===== src/rtl/crc4_framer_if.sv =====
// crc4_framer_if: valid/ready word stream into the framer
interface crc4_framer_if #(
    parameter int DATA_W = 8
) ();
    logic              s_valid;
    logic              s_ready;
    logic [DATA_W-1:0] s_data;
    logic              s_last;

    modport master (output s_valid, output s_data, output s_last, input s_ready);
    modport slave  (input s_valid, input s_data, input s_last, output s_ready);
endinterface


===== src/rtl/crc4_framer.sv =====
// crc4_framer: serializes words MSB first into tx and an external CRC-3 generator, then appends the remainder
module crc4_framer #(
    parameter int DATA_W = 8
) (
    input  logic          clk,
    input  logic          rst_n,
    crc4_framer_if.slave  s,
    output logic          crc_rst_n,
    output logic          crc_wr_en,
    output logic          crc_data_in,
    input  logic [2:0]    crc_word,
    output logic          tx_valid,
    output logic          tx_data,
    output logic          tx_sof,
    output logic          tx_crc
);
    localparam int CW = DATA_W > 3 ? $clog2(DATA_W) : 2;

    typedef enum logic [2:0] {IDLE, CLR, SHIFT, WAIT, AUG, CAPT, CRC} state_t;

    state_t            state;
    logic [DATA_W-1:0] sh;
    logic [CW-1:0]     cnt;
    logic              last_q;
    logic [2:0]        crc_q;
    logic              acc;

    assign acc = s.s_valid && s.s_ready;

    // frame sequencer; every output is set on the edge that enters the state it belongs to
    always_ff @(posedge clk or negedge rst_n) begin
        if (!rst_n) begin
            state       <= IDLE;
            sh          <= '0;
            cnt         <= '0;
            last_q      <= 1'b0;
            crc_q       <= 3'b000;
            s.s_ready   <= 1'b0;
            crc_rst_n   <= 1'b0;
            crc_wr_en   <= 1'b0;
            crc_data_in <= 1'b0;
            tx_valid    <= 1'b0;
            tx_data     <= 1'b0;
            tx_sof      <= 1'b0;
            tx_crc      <= 1'b0;
        end else begin
            case (state)
                IDLE: begin
                    s.s_ready <= ~acc;
                    crc_rst_n <= ~acc;
                    if (acc) begin
                        sh     <= s.s_data;
                        last_q <= s.s_last;
                        state  <= CLR;
                    end
                end
                CLR: begin
                    crc_rst_n   <= 1'b1;
                    tx_valid    <= 1'b1;
                    tx_sof      <= 1'b1;
                    crc_wr_en   <= 1'b1;
                    tx_data     <= sh[DATA_W-1];
                    crc_data_in <= sh[DATA_W-1];
                    sh          <= sh << 1;
                    cnt         <= CW'(DATA_W - 1);
                    state       <= SHIFT;
                end
                SHIFT: begin
                    tx_sof <= 1'b0;
                    if (cnt == '0) begin
                        tx_valid    <= 1'b0;
                        tx_data     <= 1'b0;
                        crc_data_in <= 1'b0;
                        crc_wr_en   <= last_q;
                        s.s_ready   <= ~last_q;
                        cnt         <= CW'(2);
                        state       <= last_q ? AUG : WAIT;
                    end else begin
                        tx_data     <= sh[DATA_W-1];
                        crc_data_in <= sh[DATA_W-1];
                        sh          <= sh << 1;
                        cnt         <= cnt - 1'b1;
                    end
                end
                WAIT: begin
                    if (acc) begin
                        s.s_ready   <= 1'b0;
                        tx_valid    <= 1'b1;
                        crc_wr_en   <= 1'b1;
                        tx_data     <= s.s_data[DATA_W-1];
                        crc_data_in <= s.s_data[DATA_W-1];
                        sh          <= s.s_data << 1;
                        last_q      <= s.s_last;
                        cnt         <= CW'(DATA_W - 1);
                        state       <= SHIFT;
                    end
                end
                AUG: begin
                    if (cnt == '0) begin
                        crc_wr_en <= 1'b0;
                        state     <= CAPT;
                    end else begin
                        cnt <= cnt - 1'b1;
                    end
                end
                CAPT: begin
                    tx_valid <= 1'b1;
                    tx_crc   <= 1'b1;
                    tx_data  <= crc_word[2];
                    crc_q    <= {crc_word[1:0], 1'b0};
                    cnt      <= CW'(2);
                    state    <= CRC;
                end
                CRC: begin
                    if (cnt == '0) begin
                        tx_valid  <= 1'b0;
                        tx_crc    <= 1'b0;
                        tx_data   <= 1'b0;
                        s.s_ready <= 1'b1;
                        state     <= IDLE;
                    end else begin
                        tx_data <= crc_q[2];
                        crc_q   <= crc_q << 1;
                        cnt     <= cnt - 1'b1;
                    end
                end
                default: state <= IDLE;
            endcase
        end
    end
endmodule


===== src/flat_wrapper.sv =====
// flat-port wrapper written by rule: the top's interface ports become plain ports
module crc4_framer_flat 
#(
    parameter int DATA_W = 8
)
  (clk, rst_n, crc_rst_n, crc_wr_en, crc_data_in, crc_word, tx_valid, tx_data, tx_sof, tx_crc, s_s_valid, s_s_data, s_s_last, s_s_ready);
  crc4_framer_if #(.DATA_W(DATA_W)) s_i ();
  input  logic clk;
  input  logic rst_n;
  output logic crc_rst_n;
  output logic crc_wr_en;
  output logic crc_data_in;
  input  logic [2:0] crc_word;
  output logic tx_valid;
  output logic tx_data;
  output logic tx_sof;
  output logic tx_crc;
  input wire logic [$bits(s_i.s_valid)-1:0] s_s_valid;
  input wire logic [$bits(s_i.s_data)-1:0] s_s_data;
  input wire logic [$bits(s_i.s_last)-1:0] s_s_last;
  output wire logic [$bits(s_i.s_ready)-1:0] s_s_ready;
  assign s_i.s_valid = s_s_valid;
  assign s_i.s_data = s_s_data;
  assign s_i.s_last = s_s_last;
  assign s_s_ready = s_i.s_ready;
  crc4_framer #(.DATA_W(DATA_W)) u_core (.clk(clk), .rst_n(rst_n), .s(s_i), .crc_rst_n(crc_rst_n), .crc_wr_en(crc_wr_en), .crc_data_in(crc_data_in), .crc_word(crc_word), .tx_valid(tx_valid), .tx_data(tx_data), .tx_sof(tx_sof), .tx_crc(tx_crc));
endmodule

===== config.mk =====
export PLATFORM = ihp-sg13g2
export DESIGN_NAME = crc4_framer_flat
export DESIGN_NICKNAME = d
export VERILOG_FILES = /design/src/rtl/crc4_framer_if.sv /design/src/rtl/crc4_framer.sv /design/src/flat_wrapper.sv
export SDC_FILE = /design/constraint.sdc
export NUM_CORES = 1
export LEC_CHECK = 0
export ABC_AREA = 1
export BUFFER_PORTS_ARGS = -buffer_cell sg13g2_buf_4
export CAP_MARGIN = 20
export CORE_MARGIN = 20
export CORE_UTILIZATION = 35
export CTS_CLUSTER_SIZE = 5
export DETAILED_ROUTE_END_ITERATION = 8
export PLACE_DENSITY = 0.64
export SLEW_MARGIN = 10
export SYNTH_ARGS = -nofsm -noshare
export SYNTH_HDL_FRONTEND = slang
export SYNTH_SLANG_ARGS = --single-unit

===== constraint.sdc =====
create_clock -name clk -period 1.3 [get_ports clk]
set_input_delay 0.26 -clock clk [delete_from_list [all_inputs] [get_ports clk]]
set_output_delay 0.26 -clock clk [all_outputs]
set_load 0.005 [all_outputs]

==> results of run 1 <==
[per-stage QoR]
step	utilization, %	cells	worst slack [ns]	area (sq um)
6_report	42.9	239	0.112	3150
5_1_grt	42.9	239	0.0217	3150
4_1_cts	42.8	238	0.113	3140
3_5_place_dp	41.6	230	0.126	3060
3_3_place_gp	41.6	230	0.122	3060
2_1_floorplan	-	201	0.338	2770
[worst paths after layout]
path,start,to
hold reg to reg,u_core.crc_wr_en,u_core.crc_wr_en
hold / removal,crc_word[0],u_core.crc_q[1]
max in group asynchronous,rst_n,u_core.crc_q[2]
setup / recovery,u_core.state[2],u_core.state[0]
min in group asynchronous,rst_n,u_core.crc_data_in
setup reg to reg,u_core.state[2],u_core.state[0]
[power groups by stage]
stage	clock [uW]	sequential, uW	combinational [uW]
after floorplan	0	1720	1220
after global placement	0	1770	1570
after detailed placement	0	1770	1580
after CTS	333	1760	1590
after global routing	361	1790	1790
final	319	1760	1570
[per-layer routing]
| metal | global-route usage (%) | up-vias | share of wire, % |
|---|---|---|---|
| Metal1 | - | 745 | - |
| Metal3 | 7.71 | 8 | 48 |
| Metal5 | 0 | - | 0 |
| Metal4 | 0 | 0 | 0.84 |
| Metal2 | 9.72 | 624 | 51 |
[cell families after synthesis]
| logic type | after synthesis | synth area share [%] |
|---|---|---|
| AND/OR/NAND/NOR | 121 | 35.7 |
| AO/OA/AOI/OAI | 32 | 10.9 |
| flip-flops | 25 | 44.2 |
| buffers and inverters | 21 | 8.00 |
| XOR/XNOR | 1 | 0.524 |
| multiplexers | 1 | 0.655 |
[area by class of cell]
cell class,count,area (sq um)
clock inverters,3,16.3
repair buffers,33,401
inverters,18,116
multi-input cells,155,1320
flip-flops and latches,25,1220
fillers,488,4190
clock buffers,5,72.6
[registers in the layout (all words and copies together) (netlist names)]
name	cells
u_core.last_q	1
u_core.cnt	3
u_core.tx_valid	1
u_core.crc_wr_en	1
u_core.state	3
u_core.s.s_ready	1
u_core.tx_sof	1
u_core.crc_rst_n	1
u_core.tx_data	1
u_core.crc_data_in	1
u_core.crc_q	2
u_core.sh	8
u_core.tx_crc	1
[cells in the mapped netlist, types with 2 or more instances]
| cell | number |
|---|---|
| nand2_1 | 73 |
| dfrbpq_1 | 25 |
| o21ai_1 | 14 |
| nand3_1 | 13 |
| nor2_1 | 13 |
| inv_1 | 12 |
| a21oi_1 | 11 |
| nand2_2 | 10 |
| a22oi_1 | 7 |
| inv_2 | 4 |
| nor2_2 | 4 |
| nand2b_1 | 3 |
| buf_16 | 2 |
| inv_4 | 2 |
[worst max-delay path: cells and delay by family (launching register included)]
family / cells / cell delay (ns)
compound gates: 1 / 0.17
flops: 1 / 0.28
buf+inv: 2 / 0.20
simple gates: 5 / 0.41
==> metrics.cfg, run 1 <==
[routing]
drt-metal2-wl_mm=2.56
drt-initial-drc-count=48
wl_per_cell_microns=20.9
vias=1377
drt-total-wl_mm=5.01
ant_nets=0
wl_metal3_mm=2.41
drc=0
drt-pass1-iter-count=4
metal4_wirelength_microns=42
avgViaCountPerCell=5.76

[cells_and_area]
final_nets=253
n_antenna_cell=0
mostFrequentLayoutCell=nand2_1
areaGrowthSynthToFinish_pct=13.9
mostFrequentLayoutCells=nand2_1, buf_4, dfrbpq_1, inv_1, o21ai_1
drive_above_1_share_pct=21.3

[cts]
cts_repair_resize_count=0
cts_root_buf=buf_4
postCtsSetupRepairBufs=0
numCtsBuffers=5
clock_latency_ns=0.19
cts_tree=done
htreeDepth=2
clockBufferDepth=2
cts.sinks=25
postCtsHoldBufs=0
clk_pin_slew_ns=0.05

[synth]
synth.avg_cell_area_sq_um=13.8
synth_area_leader_cell=dfrbpq_1
netlist_area_sq_um=2770
yosys_warnings=1
synth_area_leaders=dfrbpq_1, nand2_1, o21ai_1
yosysUniqueCellTypes=22
ys_seq_area_share_pct=44.2
synth.net_count=216
netlist_instances=201
ys_ff_latch=25
yosysTopAreaCellShare_pct=44.2
synthFlopType=dfrbpq_1

[setup_path]
cp.required_ns=1.38
reg2reg_depth=8
crit_chain=inv_4 -> buf_1 -> nor2_2 -> nand2_2 -> nor2_1 -> a21oi_1 -> nand3_1 -> nand2_1
max_stage_delay_ns=0.28
cp_max_fo=8
worst_setup_path_end_kind=flip-flop
arrival_ns=1.27
cp_slowest_cell=dfrbpq_1
rrSetupSlack_ns=0.11
critPathKind=reg2reg
start_kind=flip-flop

[power_and_ir_drop]
p_int_uw=2370
p_total_uw=3650
p_sw_share_pct=35.1
max-vdd-ir-drop_mv=13.0
power.switching_uw=1280
pwr-share-clk_pct=8.7
power.density_nw_per_um2=1160
p_seq_share_pct=48.2
power_frac_comb_pct=43.1
p_leak_uw=0.272

[timing]
final_max_slew_viol_count=0
hold_violations=0
setup_violations=0
drv_fanout=0
finalCritPeriodShare_pct=91.4
fin_skew_ns=0.00474
worst_hold_slack_ns=0.234
fmax_mhz=842
relSlewSlack_pct=90.1
period_minus_slack_ns=1.19
rsz0062_at_grt=false
fin_tns_setup_ns=0
tightest_slew_ns=0.247

[run]
cap_violations=0

[floorplan]
core_sq_um=7340
start_util_pct=37.7
die_w_microns=129
nWellTaps=0
row_count=22
ios=23
die_h_microns=129
die_area_sq_um=16600

[min_path]
hold_class=in2reg
holdPathStages=3

[global_route]
grt_pass1_vias=1422
grt_usage_pct=4.31
overflow=0
grt_max_degree=9
antenna_found_initial=0
grt_pass1_wl_mm=7.99

[placed_design]
dp_hpwl_mm=3.95
port_buffers=22
gp_congestion=0.471

[run_status]
status=complete, no violations

Note: power is estimated with default switching activity, not from simulation.
==> run 2: changes to the inputs <==
RECOVER_POWER = 50   (was default)
==> run 2 against run 1 <==
  * Worst hold slack about the same
  * Via count grew 0.65%
  * Final cell count stayed put
  * Setup slack worse by 0.0073 ns
  * Wire length hardly changed
  * Core utilization down 0.099 points
  * Clock power is essentially flat
  * Combinational power about the same
  * Maximum frequency decreased by 0.61%
  * Die area did not move
  * Critical path depth unchanged
  * Highest routed layer unchanged
  * Total power decreased by 0.34%
==> metrics.cfg, run 2 (same netlist as run 1, synthesis figures left out) <==
[routing]
ant_nets=0
metal4_wirelength_microns=59
drt-pass1-iter-count=4
avgViaCountPerCell=5.80
drt-metal2-wl_mm=2.57
drc=0
wl_metal3_mm=2.38
drt-total-wl_mm=5.01
drt-initial-drc-count=46
vias=1386
wl_per_cell_microns=21.0

[cells_and_area]
mostFrequentLayoutCells=nand2_1, dfrbpq_1, buf_4, inv_1, o21ai_1
largest_reg_flops=8
multi_input_area_sq_um=1320
reg.largest.list=u_core.sh (8), u_core.cnt (3), u_core.state (3)
areaGrowthSynthToFinish_pct=13.6
regMostFlops=u_core.sh
final_nets=253
drive_above_1_share_pct=19.2
n_antenna_cell=0
mostFrequentLayoutCell=nand2_1
regArea_sq_um=1220
nFillCells=489
final_util_pct=42.8

[timing]
worst_hold_slack_ns=0.233
period_minus_slack_ns=1.19
fmax_mhz=837
hold_violations=0
finalCritPeriodShare_pct=91.9
final_max_slew_viol_count=0
drv_fanout=0
fin_tns_setup_ns=0
setup_violations=0
tightest_slew_ns=0.247
rsz0062_at_grt=false
relSlewSlack_pct=90.1
fin_skew_ns=0.00419

[min_path]
hold_class=in2reg

[setup_path]
cp.required_ns=1.38
worst_setup_path_end_kind=flip-flop
critPathKind=reg2reg
max_stage_delay_ns=0.28
crit_family=simple AND/OR/NAND/NOR gates
cp_slowest_cell=dfrbpq_1
start_kind=flip-flop
crit_chain=inv_4 -> buf_1 -> nor2_2 -> nand2_2 -> nor2_1 -> a21oi_1 -> nand3_1 -> nand2_1
arrival_ns=1.27
path_buf_inv=2
cp_max_fo=8

[global_route]
antenna_found_initial=0
grt_pass1_vias=1422
grt_max_degree=9
overflow=0
grt_pass1_wl_mm=7.99
grt_usage_pct=4.31

[floorplan]
ios=23
nWellTaps=0
die_h_microns=129
die_area_sq_um=16600
start_util_pct=37.7
row_count=22
core_sq_um=7340
die_w_microns=129

[run]
cap_violations=0

[cts]
cts_tree=done
clockBufferDepth=2
clock_latency_ns=0.19
clk_pin_slew_ns=0.05
htreeDepth=2
cts.sinks=25
cts_root_buf=buf_4
postCtsHoldBufs=0
numCtsBuffers=5

[placed_design]
port_buffers=22
dp_hpwl_mm=3.95
gp_congestion=0.471

[power_and_ir_drop]
power.density_nw_per_um2=1160
p_leak_uw=0.272
max-vdd-ir-drop_mv=13.0

[run_status]
status=complete, no violations

run 2: changes by cell type in the layout (fill, tap and decap cells not counted):
cell and change:
buf_4 -5, dlygate4sd2_1 +4, buf_1 +1
run 2: power breakdown:
group / switching [uW] / internal [uW]
registers: 174 / 1580
clock network: 171 / 149
logic: 938 / 628
total: 1280 / 2360
run 2: worst reg2reg max path: stages (launching register included):
cell and delay [ns]:
dfrbpq_1 0.28, inv_4 0.07, buf_1 0.14, nor2_2 0.08, nand2_2 0.07, nor2_1 0.05, a21oi_1 0.17, nand3_1 0.16
nand2_1 0.06
run 2: repair_timing:
action                                  in CTS  in global routing
setup buffers                                0                  1
endpoints found under the setup margin       0                  1
resized for setup                            0                  0
run 2: area by class of cell:
| class | count | share of cell area [%] |
|---|---|---|
| Timing Repair Buffer | 33 | 12.5 |
| Inverter | 18 | 3.69 |
| Clock inverter | 3 | 0.519 |
| Clock buffer | 5 | 2.31 |
| Sequential cell | 25 | 38.9 |
| Multi-Input combinational cell | 155 | 42.0 |
run 2: final timing paths:
kind	slack, ns	startpoint	endpoint	cells after the start
worst min-delay path	0.23	crc_word[0]	u_core.crc_q[1]	3
max in group asynchronous	0.61	rst_n	u_core.crc_q[2]	2
worst min register to register	0.29	u_core.tx_crc	u_core.tx_crc	2
min in group asynchronous	0.37	rst_n	u_core.crc_data_in	1
worst max-delay path	0.11	u_core.state[2]	u_core.state[0]	8
worst max register to register	0.11	u_core.state[2]	u_core.state[0]	8
run 2: per-stage QoR:
stage / area [sq um] / instances / setup slack [ns] / power, uW
after global routing: 3150 / 239 / 0.0217 / 3920
after detailed placement: 3060 / 230 / 0.126 / 3350
after CTS: 3140 / 238 / 0.113 / 3680
after global placement: 3060 / 230 / 0.122 / 3340
after floorplan: 2770 / 201 / 0.338 / 2950
final: 3150 / 239 / 0.105 / 3640
run 2: layer usage:
metal	vias up	GRT usage, %	share of wire (%)
Metal4	0	0	1.2
Metal1	744	-	-
Metal2	627	9.72	51
Metal3	15	7.71	48
Metal5	-	0	0
==> run 3: changes to the inputs <==
PLACE_DENSITY = 0.63   (was 0.64)
==> run 3 against run 2 <==
  * Design area shrank 0.52%
  * Global-route usage is essentially flat
  * Critical path depth shrank 1
  * Non-clock buffer count shrank 2
  * Setup slack gained 0.015 ns
  * Highest routed layer unchanged
  * Combinational power is essentially flat
  * Sequential cell count is the same
  * Total power is essentially flat
  * Clock power is essentially flat
  * Register-to-register slack gained 0.02 ns
  * First-iteration DRC count grew 57%
  * Sequential power is essentially flat
==> metrics.cfg, run 3 (same netlist as run 1, synthesis figures left out) <==
[cells_and_area]
regMostFlops=u_core.sh
drive_above_1_share_pct=19.0
final_nets=251
mostFrequentLayoutCell=nand2_1
reg.largest.list=u_core.sh (8), u_core.cnt (3), u_core.state (3)
mostFrequentLayoutCells=nand2_1, dfrbpq_1, buf_4, inv_1, o21ai_1
areaGrowthSynthToFinish_pct=13.0
n_antenna_cell=0
largest_reg_flops=8
nFillCells=481

[cts]
cts_tree=done
cts.sinks=25
postCtsSetupRepairBufs=0
clock_latency_ns=0.19
htreeDepth=2
numCtsBuffers=5
cts_repair_resize_count=0
clk_pin_slew_ns=0.05
postCtsHoldBufs=0
clockBufferDepth=2
cts_root_buf=buf_4

[timing]
period_minus_slack_ns=1.18
relSlewSlack_pct=90.5
final_max_slew_viol_count=0
rsz0062_at_grt=false
worst_slack_ns=0.120
finalCritPeriodShare_pct=90.8
hold_violations=0
fin_tns_setup_ns=0
fin_skew_ns=0.00288
fmax_mhz=848
tightest_slew_ns=0.238
setup_violations=0
drv_fanout=0

[floorplan]
die_area_sq_um=16600
die_h_microns=129
nWellTaps=0
ios=23
start_util_pct=37.7
core_sq_um=7340
die_w_microns=129
row_count=22

[routing]
drc=0
drt-total-wl_mm=4.97
ant_nets=0
drt-initial-drc-count=72
avgViaCountPerCell=5.76
vias=1365
drt-pass1-iter-count=4
wl_per_cell_microns=21.0

[setup_path]
arrival_ns=1.24
cp.required_ns=1.36
cp_max_fo=8
critPathKind=reg2reg
worst_setup_path_end_kind=flip-flop
start_kind=flip-flop

[global_route]
grt_usage_pct=4.29
grt_pass1_wl_mm=7.90
grt_max_degree=9
antenna_found_initial=0
overflow=0
grt_pass1_vias=1385

[min_path]
hold_class=in2reg

[run]
cap_violations=0

[power_and_ir_drop]
power.density_nw_per_um2=1160
p_leak_uw=0.275
max-vdd-ir-drop_mv=7.53

[placed_design]
dp_hpwl_mm=3.95
gp_congestion=0.465
dp_slack_ns=0.147
port_buffers=22

[run_status]
status=complete, no violations

run 3: where the power goes:
group,internal (uW),switching (uW)
Combinational,622,951
Clock,149,169
Sequential,1580,165
Total,2350,1280
run 3: worst max-delay path, cell delays in order, from the launching register on:
cell      delay [ns]
dfrbpq_1        0.30
inv_4           0.08
buf_1           0.12
nor2_2          0.09
nand2_2         0.10
o21ai_1         0.20
nand3_1         0.11
o21ai_1         0.06
run 3: final cells by class:
type,instances,area [sq um],share of cell area [%]
Timing Repair Buffer,31,377,12.1
Multi-Input combinational cell,155,1320,42.3
Clock buffer,5,72.6,2.32
Inverter,18,116,3.71
Clock inverter,3,16.3,0.522
Sequential cell,25,1220,39.1
run 3: path summary, 6_finish.rpt:
check	startpoint	end	slack [ns]	cells past startpoint
hold reg to reg	u_core.tx_crc	u_core.tx_crc	0.29	2
hold / removal	crc_word[0]	u_core.crc_q[1]	0.24	3
setup / recovery	u_core.state[2]	u_core.crc_q[1]	0.12	7
max in group asynchronous	rst_n	u_core.crc_q[2]	0.62	2
setup reg to reg	u_core.state[2]	u_core.crc_q[1]	0.12	7
min in group asynchronous	rst_n	u_core.crc_data_in	0.38	1
run 3: through the flow:
step	hold WS, ns	power, uW	area (sq um)	util [%]	cells
4_1_cts	0.228	3680	3140	42.7	237
3_5_place_dp	0.285	3350	3050	41.5	229
5_1_grt	0.228	3910	3130	42.6	237
6_report	0.238	3640	3130	42.6	237
3_3_place_gp	0.284	3350	3050	41.5	229
2_1_floorplan	0.267	2950	2770	-	201
run 3: per-layer routing:
| metal | up-vias | wire (microns) | track usage (%) |
|---|---|---|---|
| Metal4 | 0 | 109 | 0 |
| Metal5 | - | 0 | 0 |
| Metal2 | 618 | 2480 | 9.95 |
| Metal1 | 735 | - | - |
| Metal3 | 12 | 2380 | 7.47 |
